`src/rtl/hamming15_tx_ctrl.sv`:
```
// hamming15_tx_ctrl: shares one registered Hamming(15,11) encoder between two round-robin requesters and serializes the 16-bit codeword MSB first
// Ports: clk/reset; req0/data0/ack0 and req1/data1/ack1 requester handshakes; enc_in/enc_out/enc_ready encoder link;
//        tx_bit/tx_valid/tx_start/tx_ready/tx_src serial channel; busy high outside IDLE. GAP = idle cycles after each frame.
module hamming15_tx_ctrl #(
  parameter int unsigned GAP = 1
) (
  input  logic        clk,
  input  logic        reset,
  input  logic        req0,
  input  logic [10:0] data0,
  output logic        ack0,
  input  logic        req1,
  input  logic [10:0] data1,
  output logic        ack1,
  output logic [10:0] enc_in,
  input  logic [15:0] enc_out,
  input  logic        enc_ready,
  output logic        tx_bit,
  output logic        tx_valid,
  output logic        tx_start,
  input  logic        tx_ready,
  output logic        tx_src,
  output logic        busy
);
  typedef enum logic [2:0] {IDLE, ENC, CAPT, SHIFT, HOLD} state_t;
  state_t      state;
  logic        last;
  logic [15:0] sr;
  logic [3:0]  bit_cnt;
  logic [3:0]  gap_cnt;
  logic        grant1;
  // requester 1 wins alone, or on a tie when requester 0 was granted last
  assign grant1   = req1 && (!req0 || !last);
  assign tx_valid = state == SHIFT;
  // bit_cnt only leaves 15 on the first transfer, so this marks the untransferred first bit
  assign tx_start = tx_valid && bit_cnt == 4'd15;
  assign tx_bit   = sr[15];
  assign busy     = state != IDLE;
  always_ff @(posedge clk or posedge reset) begin
    if (reset) begin
      state   <= IDLE;
      last    <= 1'b1;
      ack0    <= 1'b0;
      ack1    <= 1'b0;
      enc_in  <= '0;
      tx_src  <= 1'b0;
      sr      <= '0;
      bit_cnt <= '0;
      gap_cnt <= '0;
    end else begin
      ack0 <= 1'b0;
      ack1 <= 1'b0;
      unique case (state)
        IDLE: if (req0 || req1) begin
          enc_in <= grant1 ? data1 : data0;
          tx_src <= grant1;
          last   <= grant1;
          ack0   <= !grant1;
          ack1   <= grant1;
          state  <= ENC;
        end
        ENC: state <= CAPT;
        CAPT: if (enc_ready) begin
          // encoder bit 0 is unused; the overall even parity takes its place
          sr      <= {enc_out[15:1], ^enc_out[15:1]};
          bit_cnt <= 4'd15;
          state   <= SHIFT;
        end
        SHIFT: if (tx_ready) begin
          sr      <= {sr[14:0], 1'b0};
          bit_cnt <= (bit_cnt == 4'd0) ? 4'd0 : bit_cnt - 4'd1;
          if (bit_cnt == 4'd0) begin
            state   <= (GAP == 0) ? IDLE : HOLD;
            gap_cnt <= 4'(GAP - 1);
          end
        end
        HOLD: if (gap_cnt == 4'd0) state <= IDLE;
              else gap_cnt <= gap_cnt - 4'd1;
        default: state <= IDLE;
      endcase
    end
  end
endmodule

```
`config.mk`:
```
export PLATFORM = ihp-sg13g2
export DESIGN_NAME = hamming15_tx_ctrl
export DESIGN_NICKNAME = d
export VERILOG_FILES = /design/src/rtl/hamming15_tx_ctrl.sv
export SDC_FILE = /design/constraint.sdc
export NUM_CORES = 1
export LEC_CHECK = 0
export BUFFER_PORTS_ARGS = -buffer_cell sg13g2_buf_2
export CAP_MARGIN = 40
export CORE_ASPECT_RATIO = 0.75
export CORE_MARGIN = 20
export CORE_UTILIZATION = 49
export CTS_BUF_LIST = sg13g2_buf_8
export DETAILED_ROUTE_END_ITERATION = 8
export HOLD_SLACK_MARGIN = 0.02
export PLACE_DENSITY = 0.87
export SYNTH_ARGS = -nofsm -noshare
export SYNTH_HDL_FRONTEND = slang
export SYNTH_SLANG_ARGS = --single-unit
```
`constraint.sdc`:
```
create_clock -name clk -period 1.1 [get_ports clk]
set_input_delay 0.165 -clock clk [delete_from_list [all_inputs] [get_ports clk]]
set_output_delay 0.165 -clock clk [all_outputs]
set_load 0.03 [all_outputs]
```
==> run metrics <==
status=finished, final reports clean; max-fanout violation count=0; first-pass iteration count of the detailed router=4; highest cell delay on the worst timing path=approximately 0.21 ns; Metal3 wire len=3850 um; 1st-iter DRT viols=approximately 110; area grow syn2layout=26.9%; setup slack after layout=~0.058 ns; ANT nets after route=0; highest clock rate=960 MHz; Clock Skews=between 0.002 and 0.0025 ns; hold_buf cts=0; grt ovf=0; Max Used Layer=Metal4; register area=slightly above 0.002 mm^2; commonest non-fill, non-tap cell in the layout=buf_2; vias in the first global route=between 1500 and 2000; leakage=between 150 and 200 nW; Sink Count=42; max-slew violation count=0; design area=between 0.004 and 0.005 mm^2; largest net degree at the start of global routing=9; count of different cell masters after synthesis=28; via count=1893; clk buf depth=2; routed len/inst=~24 um; slowest CP cell=dfrbpq_2; overall power=5.91 mW; Cell Rows=19; post-placement setup slack=-0.0434 ns; Yosys reg bits=42; final setup violation count=0; Avg Cell Area, Syn=roughly 17 um^2; hpwl dp=between 6000 and 7000 um; CTS tree=done; post-route DRC violation count=0; maximum VDD drop=about 14 mV; Max-Cap Viols=0; Layout Utilization=between 60% and 70%; cell count after synthesis=between 200 and 250; All-Layer GR Usage=approximately 6.5%; Setup TNS=0 ns; Clk Latency, worst-skew pair=~0.17 ns; Tmin final=about 1.0 ns; Crit path max-delay family=buffers and inverters; root buffer cell=buf_8; global-route wire length before repair=12100 um; CP endpoint kind=register; Worst Path Arrival=approximately 1.1 ns; Vias/cell=approximately 5.8; Hold Path Class=in2reg; Yosys warning count=1; Multi-input gate area=around 0.0017 mm^2; final hold violation count=0; final cell count without fillers=about 330; synthesized area=between 0.003 and 0.004 mm^2; initial antenna violation count=0; Ports=62; Metal2 WL=roughly 3900 um; worst hold slack=0.155 ns; Crit Path Max Fanout=8; crit path kind=reg2reg; Least-Margin Pin Slew=between 0.2 and 0.25 ns; number of port buffers=60; Reg clk slew, reported paths=0.03 ns; Crit path required time=~1.2 ns; Metal4 WL=between 100 and 150 um; CP Launch Type=register; die extent in x=around 140 um; share of cells above drive strength 1=27.7%; worst path buffer plus inverter count=3; Final period util=between 90% and 100%; post-synthesis sequential area ratio=53.2%; Initial Utilization=a little over half; power density over the cells=between 1000 and 1500 mW/mm^2; Tapcell Cnt=0; cts bufs inserted=9; most frequent cells in the layout=buf_2 (66), nand2_1 (42), dfrbpq_1 (41), o21ai_1 (27), buf_1 (23); Worst slew margin=about nine tenths; worst-path cell chain=nor2b_2 -> buf_8 -> o21ai_1 -> buf_8 -> buf_1 -> o21ai_1 -> nand2b_1; Core Region=0.00734 mm^2; Total Nets Final=around 370; Placement Cell Area=between 0.004 and 0.005 mm^2; # diodes=0; placed insts=a little over 300; H-Tree Depth=3; DIE AREA=~0.017 mm^2; routability congestion estimate=about 0.60; DRT Wirelength=7850 um; syn nets=272; Worst R2R Setup Slack=around 0.058 ns; Chip Height=roughly 120 um; fill count=between 300 and 400
## cells in the mapped netlist, drive strengths merged
cell type  count  area, um^2
nor3           3        27.2
a21o           4        50.8
buf           10         132
nand4          3        32.7
o21ai         27         245
nor2           7        54.4
nand3          2        18.1
nand2         43         316
a21oi         21         191
nor2b          4        39.9
xor2           3        43.5
dfrbpq        42        2060
inv            7        43.5
or4            1        14.5
mux2           6         109
nand2b         4        36.3
and2          18         163
or3            2        25.4
nor4           2        21.8
xnor2         11         160
a22oi          8        86.8
## flip-flops by register name, summed over array words and instances, names as in the netlist
signal,cells
sr,16
enc_in,11
bit_cnt,4
gap_cnt,4
state,3
ack0,1
ack1,1
last,1
tx_src,1
## power by group
group	internal (mW)	switching, mW
sequential	2.87	0.210
clock	0.617	0.405
combinational	0.796	1.01
## routing by layer
metal | GRT usage, % | vias up
Metal1 | - | 1010
Metal4 | 0 | 0
Metal5 | 0 | -
Metal2 | 14.6 | 850
Metal3 | 11.6 | 33
## path summary, 6_finish.rpt
path | from | end | cells past startpoint
setup reg to reg | state[1] | bit_cnt[1] | 7
max in group asynchronous | reset | state[1] | 3
min in group asynchronous | reset | enc_in[9] | 2
hold reg to reg | sr[10] | sr[10] | 2
hold / removal | data0[5] | enc_in[5] | 3
setup / recovery | state[1] | bit_cnt[1] | 7
## final cells by class
class,instances,share of cell area (%)
inverter,7,0.924
clock inverter,6,0.665
timing repair buffer,95,18.3
multi-input combinational,169,33.8
clock buffer,9,4.33
sequential,42,42.0
## worst register-to-register path, delay by kind of cell, from the launching register on
family	cells	stage delay (ns)
buf+inv	3	0.30
compound gates	2	0.19
flops	1	0.21
simple gates	2	0.23
## repair_timing
item	4_1_cts	5_1_grt
setup buffers	2	1
endpoints found under the setup margin	17	27
pin swaps	1	1
gates resized for setup	3	15
hold endpoints to repair	0	0
## cell families after synthesis
logic type	after synthesis	share of synthesized area (%)
muxes	6	2.81
DFF	42	53.2
buffers and inverters	17	4.55
xor gates and xnor gates	14	5.25
and+or+nand+nor	89	19.4
AOI/OAI and AO/OA	60	14.8
(Power assumes the default switching activity.)
